==> config.mk <==
export PLATFORM = asap7
export DESIGN_NAME = fact_mmio
export DESIGN_NICKNAME = d
export VERILOG_FILES = /design/src/rtl/fact_mmio.sv
export SDC_FILE = /design/constraint.sdc
export NUM_CORES = 1
export LEC_CHECK = 0
export ABC_AREA = 1
export BUFFER_PORTS_ARGS = -buffer_cell BUFx2_ASAP7_75t_R
export CAP_MARGIN = 20
export CORE_UTILIZATION = 50
export CORNER = BC
export DETAILED_ROUTE_END_ITERATION = 12
export GPL_TIMING_DRIVEN = 0
export PLACE_DENSITY_LB_ADDON = 0.3
export SLEW_MARGIN = 20
export SYNTH_ARGS = -nofsm -noshare
export SYNTH_HDL_FRONTEND = slang
export SYNTH_SLANG_ARGS = --single-unit
==> constraint.sdc <==
# times in ps, capacitances in fF
create_clock -name clk -period 590 [get_ports clk]
set_clock_uncertainty 20 [all_clocks]
set_input_delay 88.5 -clock clk [delete_from_list [all_inputs] [get_ports clk]]
set_output_delay 88.5 -clock clk [all_outputs]
set_load 10 [all_outputs]
==> src/rtl/fact_mmio.sv <==
`default_nettype none
// ============================================================================
// Module   : fact_mmio
// Brief    : Memory-mapped iterative factorial accelerator. One multiply per
//            cycle with overflow abort, busy flag, W1C status and an optional
//            completion interrupt enabled by the FACT_MMIO_IRQ_EN macro.
// Revision : 1.0 - initial release
// ============================================================================
module fact_mmio #(
  parameter int WIDTH = 32,
  parameter int NBITS = 8
) (
  input  logic        clk,
  input  logic        rst,
  input  logic [2:0]  a,
  input  logic        we,
  input  logic [31:0] wd,
  output logic [31:0] rd,
  output logic        irq
);

  localparam int PW = WIDTH + NBITS;
  localparam logic [NBITS-1:0] C_CNT_ONE = NBITS'(1);
  localparam logic [WIDTH-1:0] C_ACC_ONE = WIDTH'(1);

  typedef enum logic [0:0] {
    S_IDLE = 1'b0,
    S_RUN  = 1'b1
  } state_t;

  state_t           state_q, state_d;
  logic [NBITS-1:0] n_q, n_d;
  logic [NBITS-1:0] cnt_q, cnt_d;
  logic [WIDTH-1:0] acc_q, acc_d;
  logic [WIDTH-1:0] res_q, res_d;
  logic             done_q, done_d;
  logic             err_q, err_d;
  logic             ie_q, ie_d;
  logic             irq_q, irq_d;

  logic             busy_w;
  logic             wr_n_w, wr_ctrl_w, wr_stat_w;
  logic [PW-1:0]    prod_w;
  logic             ovf_w;
  logic [31:0]      res_hi_w;
  logic             unused_w;

  assign busy_w    = (state_q == S_RUN);
  assign wr_n_w    = we && (a == 3'd0);
  assign wr_ctrl_w = we && (a == 3'd1);
  assign wr_stat_w = we && (a == 3'd2);

  // Full-width product so any bit above WIDTH signals overflow.
  assign prod_w = PW'(acc_q) * PW'(cnt_q);
  assign ovf_w  = |prod_w[PW-1:WIDTH];

  // Upper bits of wd beyond the implemented fields are intentionally ignored.
  assign unused_w = ^wd;

  generate
    if (WIDTH > 32) begin : g_res_hi
      assign res_hi_w = 32'(res_q[WIDTH-1:32]);
    end else begin : g_res_hi_zero
      assign res_hi_w = 32'd0;
    end
  endgenerate

  // Next-state: register writes first, then FSM so completion sets win over clears.
  always_comb begin
    state_d = state_q;
    n_d     = n_q;
    cnt_d   = cnt_q;
    acc_d   = acc_q;
    res_d   = res_q;
    done_d  = done_q;
    err_d   = err_q;
    ie_d    = ie_q;
    irq_d   = 1'b0;

    if (wr_n_w) begin
      n_d = wd[NBITS-1:0];
    end
`ifdef FACT_MMIO_IRQ_EN
    if (wr_ctrl_w) begin
      ie_d = wd[1];
    end
    irq_d = done_q & ie_q;
`endif
    if (wr_stat_w) begin
      if (wd[0]) done_d = 1'b0;
      if (wd[1]) err_d  = 1'b0;
    end

    case (state_q)
      S_IDLE: begin
        if (wr_ctrl_w && wd[0]) begin
          acc_d   = C_ACC_ONE;
          cnt_d   = n_q;
          done_d  = 1'b0;
          err_d   = 1'b0;
          state_d = S_RUN;
        end
      end
      S_RUN: begin
        if (cnt_q <= C_CNT_ONE) begin
          res_d   = acc_q;
          done_d  = 1'b1;
          state_d = S_IDLE;
        end else if (ovf_w) begin
          err_d   = 1'b1;
          done_d  = 1'b1;
          state_d = S_IDLE;
        end else begin
          acc_d = prod_w[WIDTH-1:0];
          cnt_d = cnt_q - C_CNT_ONE;
        end
      end
      default: state_d = S_IDLE;
    endcase
  end

  // State registers with asynchronous active-low reset.
  always_ff @(posedge clk or negedge rst) begin
    if (!rst) begin
      state_q <= S_IDLE;
      n_q     <= '0;
      cnt_q   <= '0;
      acc_q   <= '0;
      res_q   <= '0;
      done_q  <= 1'b0;
      err_q   <= 1'b0;
      ie_q    <= 1'b0;
      irq_q   <= 1'b0;
    end else begin
      state_q <= state_d;
      n_q     <= n_d;
      cnt_q   <= cnt_d;
      acc_q   <= acc_d;
      res_q   <= res_d;
      done_q  <= done_d;
      err_q   <= err_d;
      ie_q    <= ie_d;
      irq_q   <= irq_d;
    end
  end

  // Side-effect-free combinational read mux.
  always_comb begin
    rd = 32'd0;
    case (a)
      3'd0:    rd = 32'(n_q);
      3'd1:    rd = {30'd0, ie_q, busy_w};
      3'd2:    rd = {29'd0, busy_w, err_q, done_q};
      3'd3:    rd = res_q[31:0];
      3'd4:    rd = res_hi_w;
      default: rd = 32'd0;
    endcase
  end

  assign irq = irq_q;

endmodule
`default_nettype wire
Word-level counts from Yosys, hierarchy flattened
Index checks and enable logic that the tools add are counted.

storage, ports and cells
  output and inout bits = 33
  bits of input ports = 38
  word-level logic and storage cells = 50
  register bits after elaboration = 83

operators by class
  add/subtract/negate cells = 1
  $mul = 1
  bitwise operators = 1
  order comparisons = 1
  equality and inequality tests = 6
  mux-type cells = 25
  reductions and logical operators = 8

operators by type and width
  operator               number
  $pmux W32 S4           1
  $mux W32               3
  $pmux W32 S2           1
  $mul A32 B8 Y40        1
  $mux W8                3
  $pmux W8 S2            1
  $mux W1                13
  $le A8 B1 Y1 const B   1
  $reduce_or A8 Y1       1
  $sub A8 B1 Y8 const B  1
  $eq A3 B2 Y1 const B   2
  $ne A2 B2 Y1 const B   3
  $pmux W1 S2            3
  $logic_and A1 B1 Y1    4
  $eq A3 B1 Y1 const B   1
  $logic_not A3 Y1       1
  $reduce_and A3 Y1      1
  $reduce_and A2 Y1      1
  $not A1 Y1             1

Depth between registers and ports, before layout
Gate-level depths: netlist of run 1.

  depth after elaboration = 6
  mapped depth = 31
  gate-level depth less buffers = 27

Least setup slack after synthesis of run 1
Ideal clock, no wire load.

  kind = reg2reg
  start point = register cnt_q[5]
  end point = register cnt_q[1]
  data arrival time = 590.6 ps
  data required time = 555.1 ps
  period minus slack after synthesis = 625.5 ps
  path buffers = 4
  stages on the path, launching flop included = 30
  setup slack = -35.5 ps
  cells stage by stage = DFFASRHQNx1 -> BUFx2 -> BUFx2 -> BUFx2 -> NOR2x1 -> FAx1 -> INVx1 -> FAx1 -> INVx1 -> FAx1 -> INVx1 -> FAx1 -> XNOR2x2 -> NOR2x1 -> INVx1 -> NOR2x1 -> AND2x2 -> OAI21x1 -> NAND2x1 -> AOI21x1 -> INVx1 -> AO21x1 -> AOI21x1 -> NAND2x1 -> AOI21x1 -> NAND3x1 -> OAI21x1 -> BUFx12f -> NOR2x1 -> NOR2x1

on the way
  word-level cells in the longest chain between the ends = 4
  elaborated cells on any way between the ends = 6

ends and longest elaborated chain
  element                          line  RTL
  start: declaration               33    logic [NBITS-1:0] cnt_q, cnt_d;
  start signal: assignment         137   cnt_q <= cnt_d;
  $mul A32 B8 Y40                  54    assign prod_w = PW'(acc_q) * PW'(cnt_q);
  $reduce_or A8 Y1                 55    assign ovf_w = |prod_w[PW-1:WIDTH];
  $ne A2 B2 Y1 (no line)           -
  $reduce_and A3 Y1 (no line) (*)  -

Every way passes the cells marked *; elsewhere a longest branch is shown, timed or not.
A chain may end at the register's enable or synchronous reset.

Worst setup path after layout of run 1
  start point = register cnt_q[6]
  end point = register acc_q[8]

on the way
  word-level cells in the longest chain between the ends = 4
  elaborated cells on any way between the ends = 9

ends and longest elaborated chain
  element                                                      line     RTL
  $mul A32 B8 Y40                                              54
  $reduce_or A8 Y1 or $mux W32 (tied branches)                 55, 109
  $ne A2 B2 Y1 (no line) or $mux W32 (tied branches)           -
  $reduce_and A3 Y1 (no line) or $pmux W32 S2 (tied branches)  -
  end signal: assignment                                       128      acc_q <= '0;
  end signal: assignment                                       138      acc_q <= acc_d;
  end: declaration                                             34       logic [WIDTH-1:0] acc_q, acc_d;

Several ways; a longest one is shown, not always the timed one. The select of a mux whose other input is x is not followed.

==> key figures, run 1 <==
STA
  • Final slew viol count: 0
  • Fmax achieved: 1600 MHz
  • Slew HR: 65.9%
  • RSZ-0062 raised after global routing: yes
  • Setup ws final: -33.8 ps
  • Fin Setup TNS: -1237 ps
  • Final hold violation count: 0
  • Crit share post-route: 106%
  • Post-layout min period: 624 ps
  • Hold slack: 22.2 ps
  • Slew @ Worst Pin: 109 ps
  • Final setup violating endpoints: 41

Yosys
  • Top cell type's share of synthesized area: 21.0%
  • Sequential share of the synthesized area: 16.2%
  • Post-synth cell types: 36
  • Syn avg cell area: 0.109 um^2
  • Post-synthesis instance area: 195 um^2
  • Synthesized flop and latch total: 83
  • Largest cells by area after synthesis: NOR2x1 21%, FAx1 19%, DFFASRHQNx1 16%
  • Cell count after synthesis: 1,787
  • Yosys warnings: 1
  • Synth area leader: NOR2x1

Status
  • Status: complete, but fails checks
  • Failing checks: negative setup slack

GRT
  • Tot GR Track Use: 12.3%
  • Total gr overflow: 0
  • Vias in the first global route: 14,200
  • Global-route wire length before repair: 7.40 mm
  • Largest net degree at the start of global routing: 33

Worst setup path
  • WP buf/inv: 10
  • Worst EP required: 609 ps
  • Worst setup SP type: register
  • Critical Path Sink Type: register
  • Worst path arrival time: 643 ps
  • Critical path's largest stage delay: 45 ps
  • Worst path slowest cell: DFFASRHQNx1
  • Crit path kind: register to register
  • Crit-path leading delay family: buffers and inverters
  • CP max FO: 10

Layout
  • Inserted Diodes: 0
  • Synth-to-Final Area Change: 17.3%
  • Share of layout cells above drive strength 1: 25.1%
  • FILL cells: 2,099
  • Nets: 2,269

Die
  • Die W: 21.7 um
  • I/O Pins: 71
  • Initial core utilization: 50.8%
  • Die area: 473 um^2
  • Cell row count: 72
  • Die Y-Extent: 21.7 um
  • Core ar.: 383 um^2

Placement
  • RePlAce Congestion: 0.596
  • HPWL after DPL: 3.57 mm
  • IO Port Bufs: 45
  • Setup slack at placement: -70.7 ps

Min path
  • HP Class: input port to asynchronous set/reset pin

Route
  • Vias: 15,000
  • Routed wire length: 4.74 mm
  • Average wire per standard cell: 2.15 um
  • Post-route ant nets: 0
  • Initial DRT Pass Iterations: 4
  • Detailed Route Iter0 Violations: 242
  • Residual DRC: 0
  • Vias per inst: 6.81

Clocking
  • Clock Latency Late Sink: 54 ps
  • H-tree Lvls: 3
  • CTS tree: built
  • CTS buffer count: 9
  • Clock sink count: 83
  • Clk root buf: BUFx4
  • Clock-pin slew on the worst setup and hold paths: 23 ps
  • CTS Buffer Depth: 2

Flow run
  • Number of max-cap violations: 0
[kinds of logic after synthesis]
group	Yosys count	share of synthesized area [%]
AO/OA/AOI/OAI	298	16.1
XOR/XNOR	60	4.95
adder cells (fa/ha/maj)	179	18.7
buffers and inverters	509	13.4
flip-flops	83	16.2
other	2	0.0449
AND/OR/NAND/NOR	656	30.6
[synth_stat cells, drive strengths merged]
cell         n
AND3        24
NOR3         4
AOI21      102
MAJ          1
DFFASRHQN   83
XNOR2       13
TIELO        1
OAI21       43
INV        414
NOR2       479
AND4         1
OAI22        2
AO221        2
AO21       111
OA21        27
XOR2        47
AO22         2
AND5         1
OR4          2
FA         178
AO32         9
TIEHI        1
NAND3       15
NAND2       67
BUF         95
OR2          6
AND2        57
[area by class of cell]
class	count	area, um^2	area share (%)
multi-input combinational	1193	140	61.5
sequential	83	31.5	13.8
inverter	414	18.2	7.98
timing repair buffer	173	16.4	7.19
buffer	95	11.8	5.16
tap	144	4.20	1.84
tie	84	3.67	1.61
clock inverter	7	1.31	0.574
clock buffer	9	0.919	0.402
[layer usage]
metal  wire length, um  track usage, %  up-vias
M3                2460            26.7     1067
M5                 109            2.08        6
M1                   -               -     5322
M7                  18          0.0236        -
M4                 616            3.19       93
M2                1520            27.7     8494
M6                   6          0.0917        6
[cells in the final DEF, fill, tap and decap left out, drive strengths merged, types with 13 or more instances in the layout]
cell type	n
INV	418
AO21	111
XNOR2	13
BUF	277
OAI21	43
NAND2	67
AND3	24
DFFASRHQN	83
AOI21	102
NOR2	479
XOR2	47
AND2	57
NAND3	15
TIEHI	83
FA	178
OA21	27
[worst paths after layout]
kind,start,to,slack [ps],cells past startpoint
hold / removal,rst,res_q[23]$_DFFE_PN0P_,22,1
max in group asynchronous,rst,cnt_q[1]$_DFFE_PN0P_,445,2
setup reg to reg,cnt_q[6]$_DFFE_PN0P_,acc_q[8]$_DFFE_PN0P_,-34,30
min in group clk,done_q$_DFF_PN0_,done_q$_DFF_PN0_,29,2
hold reg to reg,done_q$_DFF_PN0_,done_q$_DFF_PN0_,29,2
setup / recovery,cnt_q[6]$_DFFE_PN0P_,acc_q[8]$_DFFE_PN0P_,-34,30
[sequential cells by signal, summed over array words and instances (netlist names)]
register  count
acc_q        32
busy_w        1
cnt_q         8
done_q        1
err_q         1
n_q           8
res_q        32
[per-stage QoR]
| step | std cells | utilization, % | instance area, um^2 |
|---|---|---|---|
| floorplan | 1869 | - | 201 |
| global placement | 2058 | 54.4 | 208 |
| detailed placement | 2060 | 54.5 | 209 |
| CTS | 2188 | 58.9 | 226 |
| global route | 2202 | 59.6 | 228 |
| finish | 2202 | 59.6 | 228 |
[repair_timing]
item                                    CTS  global route
cloned                                   13             2
endpoints found under the setup margin   43            43
hold buffers                              0             0
gates resized for setup                  93            33
setup buffers                            99            12
pin swaps                               138            47
Power of run 1 is left out: the tool's default activity adds up to more than one toggle a clock period on the data nets, which glitch-free logic cannot reach.
==> inputs of run 2 (changes only) <==
==> constraint.sdc (replaced) <==
# times in ps, capacitances in fF
create_clock -name clk -period 590 [get_ports clk]
set_clock_uncertainty 20 [all_clocks]
set_input_delay 29.5 -clock clk [delete_from_list [all_inputs] [get_ports clk]]
set_output_delay 29.5 -clock clk [all_outputs]
set_load 10 [all_outputs]
==> key figures, run 2 (synthesized netlist as in run 1, its figures left out) <==
Die
  • Die W: 21.7 um (unchanged)
  • Die Y-Extent: 21.7 um (unchanged)
  • I/O Pins: 71 (unchanged)
  • Die area: 473 um^2 (unchanged)
  • Cell row count: 72 (unchanged)
  • Core ar.: 383 um^2 (unchanged)
  • Initial core utilization: 50.8% (unchanged)

STA
  • Fmax achieved: 1610 MHz (+0.33%)
  • Slew HR: 72.3% (+6.3 points)
  • Crit share post-route: 105% (-0.35 points)
  • Setup ws final: -31.8 ps (+2.04 ps)
  • Post-layout min period: 622 ps (-2.04 ps)
  • Slew @ Worst Pin: 88.7 ps (-20.3 ps)
  • Hold slack: 4.39 ps (-17.8 ps)
  • Final slew viol count: 0 (unchanged)
  • Final hold violation count: 0 (unchanged)
  • Fin Setup TNS: -1111 ps (+125 ps)
  • RSZ-0062 raised after global routing: yes
  • Final setup violating endpoints: 41 (unchanged)

Route
  • Vias per inst: 6.82 (+0.20%)
  • Average wire per standard cell: 2.14 um (-0.35%)
  • Routed wire length: 4.78 mm (+0.78%)
  • Detailed Route Iter0 Violations: 245 (+1.2%)
  • Initial DRT Pass Iterations: 4 (unchanged)
  • Post-route ant nets: 0 (unchanged)
  • Vias: 15,200 (+1.3%)
  • Residual DRC: 0 (unchanged)

GRT
  • Tot GR Track Use: 12.5% (+0.14 points)
  • Total gr overflow: 0 (unchanged)
  • Vias in the first global route: 14,400 (+1.0%)
  • Largest net degree at the start of global routing: 33 (unchanged)
  • Global-route wire length before repair: 7.48 mm (+1.1%)

Worst setup path
  • Critical path's largest stage delay: 45 ps (about the same)
  • Worst setup SP type: register
  • Worst EP required: 620 ps (+11 ps)
  • Worst path arrival time: 652 ps (+9 ps)
  • FF-to-FF End: acc_q[21]$_DFFE_PN0P_
  • Critical Path Sink Type: register
  • Worst path slowest cell: DFFASRHQNx1
  • CP max FO: 10 (unchanged)
  • Most used cell, CP: INVx1
  • FF-to-FF setup slack: -32 ps (+2 ps)
  • Worst r2r src: cnt_q[6]$_DFFE_PN0P_
  • Worst reg-to-reg path cell count: 32 (+6.7%)
  • Crit path kind: register to register

Layout
  • Synth-to-Final Area Change: 17.9%
  • Final Core Density: 60.0% (+0.35 points)
  • Biggest regs: acc_q x32, res_q x32
  • Inserted Diodes: 0 (unchanged)
  • Commonest non-fill, non-tap cells in the layout: 421 x NOR2x1, 406 x INVx1, 178 x FAx1
  • Nets: 2,294 (+1.1%)
  • Share of layout cells above drive strength 1: 25.8% (+0.71 points)
  • Most common cell after layout, fill and taps aside: NOR2x1

Placement
  • RePlAce Congestion: 0.596 (unchanged)
  • Setup slack at placement: -70.7 ps (unchanged)
  • IO Port Bufs: 45 (unchanged)
  • HPWL after DPL: 3.57 mm (unchanged)

Clocking
  • CTS buffer count: 9 (unchanged)
  • Clock-pin slew on the worst setup and hold paths: 22 ps (about the same)
  • H-tree Lvls: 3 (unchanged)
  • Clock Latency Late Sink: 54 ps (about the same)
  • Clock sink count: 83 (unchanged)
  • CTS Buffer Depth: 2 (unchanged)
  • CTS tree: built
  • Clk root buf: BUFx4

Min path
  • HP Class: input port to register
  • Endpoint, Worst Hold: n_q[0]$_DFFE_PN0P_
  • Hold_sp: a[1]
  • Hold Path Stages: 5

Status
  • Status: complete, but fails checks
  • Failing checks: negative setup slack

Flow run
  • Number of max-cap violations: 0 (unchanged)
## run 2: how the worst max path moves through the flow
stage,from,to,slack [ps],depth (start not counted)
2_1_floorplan,cnt_q[2]$_DFFE_PN0P_,cnt_q[1]$_DFFE_PN0P_,0.02,29
3_3_place_gp,cnt_q[2]$_DFFE_PN0P_,cnt_q[1]$_DFFE_PN0P_,-65,29
3_5_place_dp,cnt_q[2]$_DFFE_PN0P_,cnt_q[1]$_DFFE_PN0P_,-71,29
4_1_cts,cnt_q[5]$_DFFE_PN0P_,acc_q[11]$_DFFE_PN0P_,-20,31
5_1_grt,cnt_q[6]$_DFFE_PN0P_,acc_q[22]$_DFFE_PN0P_,-51,31
6_report,cnt_q[6]$_DFFE_PN0P_,acc_q[21]$_DFFE_PN0P_,-32,32
## run 2: cell type report
class	count	area, um^2
multi-input combinational	1193	140
buffer	95	11.8
clock inverter	7	1.31
timing repair buffer	198	18.0
tie	84	3.67
inverter	414	18.2
tap	144	4.20
clock buffer	9	0.919
sequential	83	31.5
fill	2081	153
## run 2: per-layer routing
metal,global-route usage (%),up-vias,routed length (um)
M7,0.0236,-,0
M6,0.0917,2,4
M5,2.23,4,114
M4,3.32,100,648
M3,26.9,1099,2490
M2,27.9,8613,1520
M1,-,5371,-
## run 2: what timing repair did
action | in CTS | in global routing
endpoints found under the setup margin | 43 | 42
hold buffers | 31 | 0
pin swaps | 138 | 32
resized for setup | 93 | 29
hold endpoints to repair | 34 | 0
gates cloned | 13 | 2
setup buffers | 99 | 8
## run 2: worst max-delay path, delay by kind of cell (launching register included)
| family | cells | cell delay, ps |
|---|---|---|
| buf+inv | 12 | 168 |
| fa+ha+maj | 4 | 138 |
| simple gates | 9 | 117 |
| compound gates | 6 | 72 |
| flops | 1 | 45 |
| xor+xnor | 1 | 34 |
## run 2: stage by stage
stage	std cells	instance area (um^2)
floorplan	1869	201
global placement	2058	208
detailed placement	2060	209
CTS	2219	228
global route	2227	230
finish	2227	230
Power of run 2 is left out for the same reason.
==> inputs of run 3 (changes only) <==
- REMOVE_ABC_BUFFERS: default -> 1
==> key figures, run 3 (synthesized netlist as in run 1, its figures left out) <==
GRT
  • Vias in the first global route: 14,400 (-0.049%)
  • Tot GR Track Use: 11.2% (-1.3 points)
  • Total gr overflow: 0 (unchanged)
  • Global-route wire length before repair: 6.96 mm (-6.9%)
  • Largest net degree at the start of global routing: 42 (+27%)

STA
  • Crit share post-route: 107% (+1.2 points)
  • Final hold violation count: 0 (unchanged)
  • Slew @ Worst Pin: 230 ps (+142 ps)
  • Fmax achieved: 1590 MHz (-1.1%)
  • Hold slack: 6.24 ps (+1.86 ps)
  • Post-layout min period: 629 ps (+7.02 ps)
  • Fin Setup TNS: -1358 ps (-246 ps)
  • Slew HR: 28.0% (-44 points)
  • Final setup violating endpoints: 41 (unchanged)
  • RSZ-0062 raised after global routing: yes
  • Setup ws final: -38.8 ps (-7.02 ps)
  • Final slew viol count: 0 (unchanged)

Die
  • Die area: 473 um^2 (unchanged)
  • Cell row count: 72 (unchanged)
  • Initial core utilization: 50.8% (unchanged)
  • Die W: 21.7 um (unchanged)
  • Die Y-Extent: 21.7 um (unchanged)
  • Core ar.: 383 um^2 (unchanged)
  • I/O Pins: 71 (unchanged)

Route
  • Vias: 14,700 (-3.3%)
  • WL M3: 2.33 mm (-6.4%)
  • Vias per inst: 6.54 (-4.2%)
  • Max layer used: M5
  • WL M4: 505 um (-22%)
  • Post-route ant nets: 0 (unchanged)
  • Detailed Route Iter0 Violations: 238 (-2.9%)
  • Residual DRC: 0 (unchanged)
  • M2 Wirelength: 1.38 mm (-9.1%)
  • Routed wire length: 4.30 mm (-9.9%)
  • Average wire per standard cell: 1.91 um (-11%)
  • Initial DRT Pass Iterations: 4 (unchanged)

Worst setup path
  • Most used cell, CP: NOR2x1
  • Worst setup SP type: register
  • Worst EP required: 609 ps (-11 ps)
  • FF-to-FF setup slack: -39 ps (-7 ps)
  • Worst reg-to-reg path cell count: 29 (-9.4%)
  • CP max FO: 11 (+1)
  • Critical Path Sink Type: register
  • FF-to-FF End: acc_q[18]$_DFFE_PN0P_
  • Worst path arrival time: 648 ps (-4 ps)
  • Worst path slowest cell: FAx1
  • Worst r2r src: cnt_q[6]$_DFFE_PN0P_
  • Critical path's largest stage delay: 52 ps (+7 ps)
  • Crit path kind: register to register

Clocking
  • CTS tree: built
  • Clock Latency Late Sink: 53 ps (about the same)
  • Clock-pin slew on the worst setup and hold paths: 25 ps (+2 ps)
  • Clock sink count: 83 (unchanged)
  • CTS buffer count: 9 (unchanged)
  • Clk root buf: BUFx4
  • CTS Buffer Depth: 2 (unchanged)
  • H-tree Lvls: 3 (unchanged)

Placement
  • IO Port Bufs: 45 (unchanged)
  • RePlAce Congestion: 0.586 (-1.6%)
  • HPWL after DPL: 3.21 mm (-10%)

Layout
  • Synth-to-Final Area Change: 20.5%
  • Most common cell after layout, fill and taps aside: NOR2x1
  • FILL cells: 1,928 (-7.4%)
  • Nets: 2,314 (+0.87%)
  • Biggest regs: acc_q x32, res_q x32
  • Share of layout cells above drive strength 1: 26.3% (+0.52 points)
  • Commonest non-fill, non-tap cells in the layout: 425 x NOR2x1, 406 x INVx1, 178 x FAx1
  • Area of the multi-input gates: 141 um^2 (+0.58%)
  • Inserted Diodes: 0 (unchanged)
  • Sequential Area: 31.5 um^2 (unchanged)

Min path
  • Hold Path Stages: 6 (+1)
  • Hold_sp: wd[1]
  • Endpoint, Worst Hold: err_q$_DFF_PN0_
  • HP Class: input port to register

Flow run
  • Number of max-cap violations: 0 (unchanged)

Status
  • Failing checks: negative setup slack
  • Status: complete, but fails checks
run 3: layout make-up:
type	count	area share (%)
inverters	414	7.77
flip-flops and latches	83	13.4
repair buffers	310	14.3
tie cells	84	1.57
clock buffers	9	0.391
well taps	144	1.79
multi-input cells	1196	60.1
clock inverters	7	0.690
run 3: worst max-delay path by stage:
stage	from	to	slack, ps	cells past startpoint
2_1_floorplan	cnt_q[4]$_DFFE_PN0P_	acc_q[0]$_DFFE_PN0P_	-194	25
3_3_place_gp	cnt_q[7]$_DFFE_PN0P_	acc_q[10]$_DFFE_PN0P_	-312	26
3_5_place_dp	cnt_q[5]$_DFFE_PN0P_	acc_q[9]$_DFFE_PN0P_	-147	29
4_1_cts	cnt_q[7]$_DFFE_PN0P_	acc_q[18]$_DFFE_PN0P_	-21	29
5_1_grt	cnt_q[4]$_DFFE_PN0P_	acc_q[6]$_DFFE_PN0P_	-58	30
6_report	cnt_q[6]$_DFFE_PN0P_	acc_q[18]$_DFFE_PN0P_	-39	29
run 3: timing repair:
action                     CTS  global route
resized for setup           78            24
cloned                       6             2
hold endpoints to repair    34             0
setup buffers              162            32
pin swaps                  140           102
setup endpoints to repair   43            43
hold buffers                39             0
run 3: per-stage QoR:
| step | instance area, um^2 | instances | utilization [%] | worst slack (ps) |
|---|---|---|---|---|
| 2_1_floorplan | 190 | 1774 | - | -194 |
| 3_3_place_gp | 198 | 1963 | 51.6 | -312 |
| 3_5_place_dp | 204 | 1994 | 53.3 | -147 |
| 4_1_cts | 231 | 2216 | 60.2 | -20.8 |
| 5_1_grt | 235 | 2247 | 61.3 | -58.2 |
| 6_report | 235 | 2247 | 61.3 | -38.8 |
run 3: worst max-delay path, delay by kind of cell, from the launching register on:
family / cells / cell delay [ps]
AO/OA/AOI/OAI: 5 / 79
flip-flops: 1 / 52
buffers and inverters: 9 / 153
XOR/XNOR: 1 / 31
adder cells (fa/ha/maj): 4 / 151
AND/OR/NAND/NOR: 10 / 112
run 3: routing by layer:
layer | vias up | track usage, %
M5 | 0 | 1.87
M7 | - | 0
M4 | 78 | 1.65
M3 | 884 | 24.7
M2 | 8315 | 25.8
M6 | 0 | 0
M1 | 5410 | -
Power of run 3 is left out for the same reason.
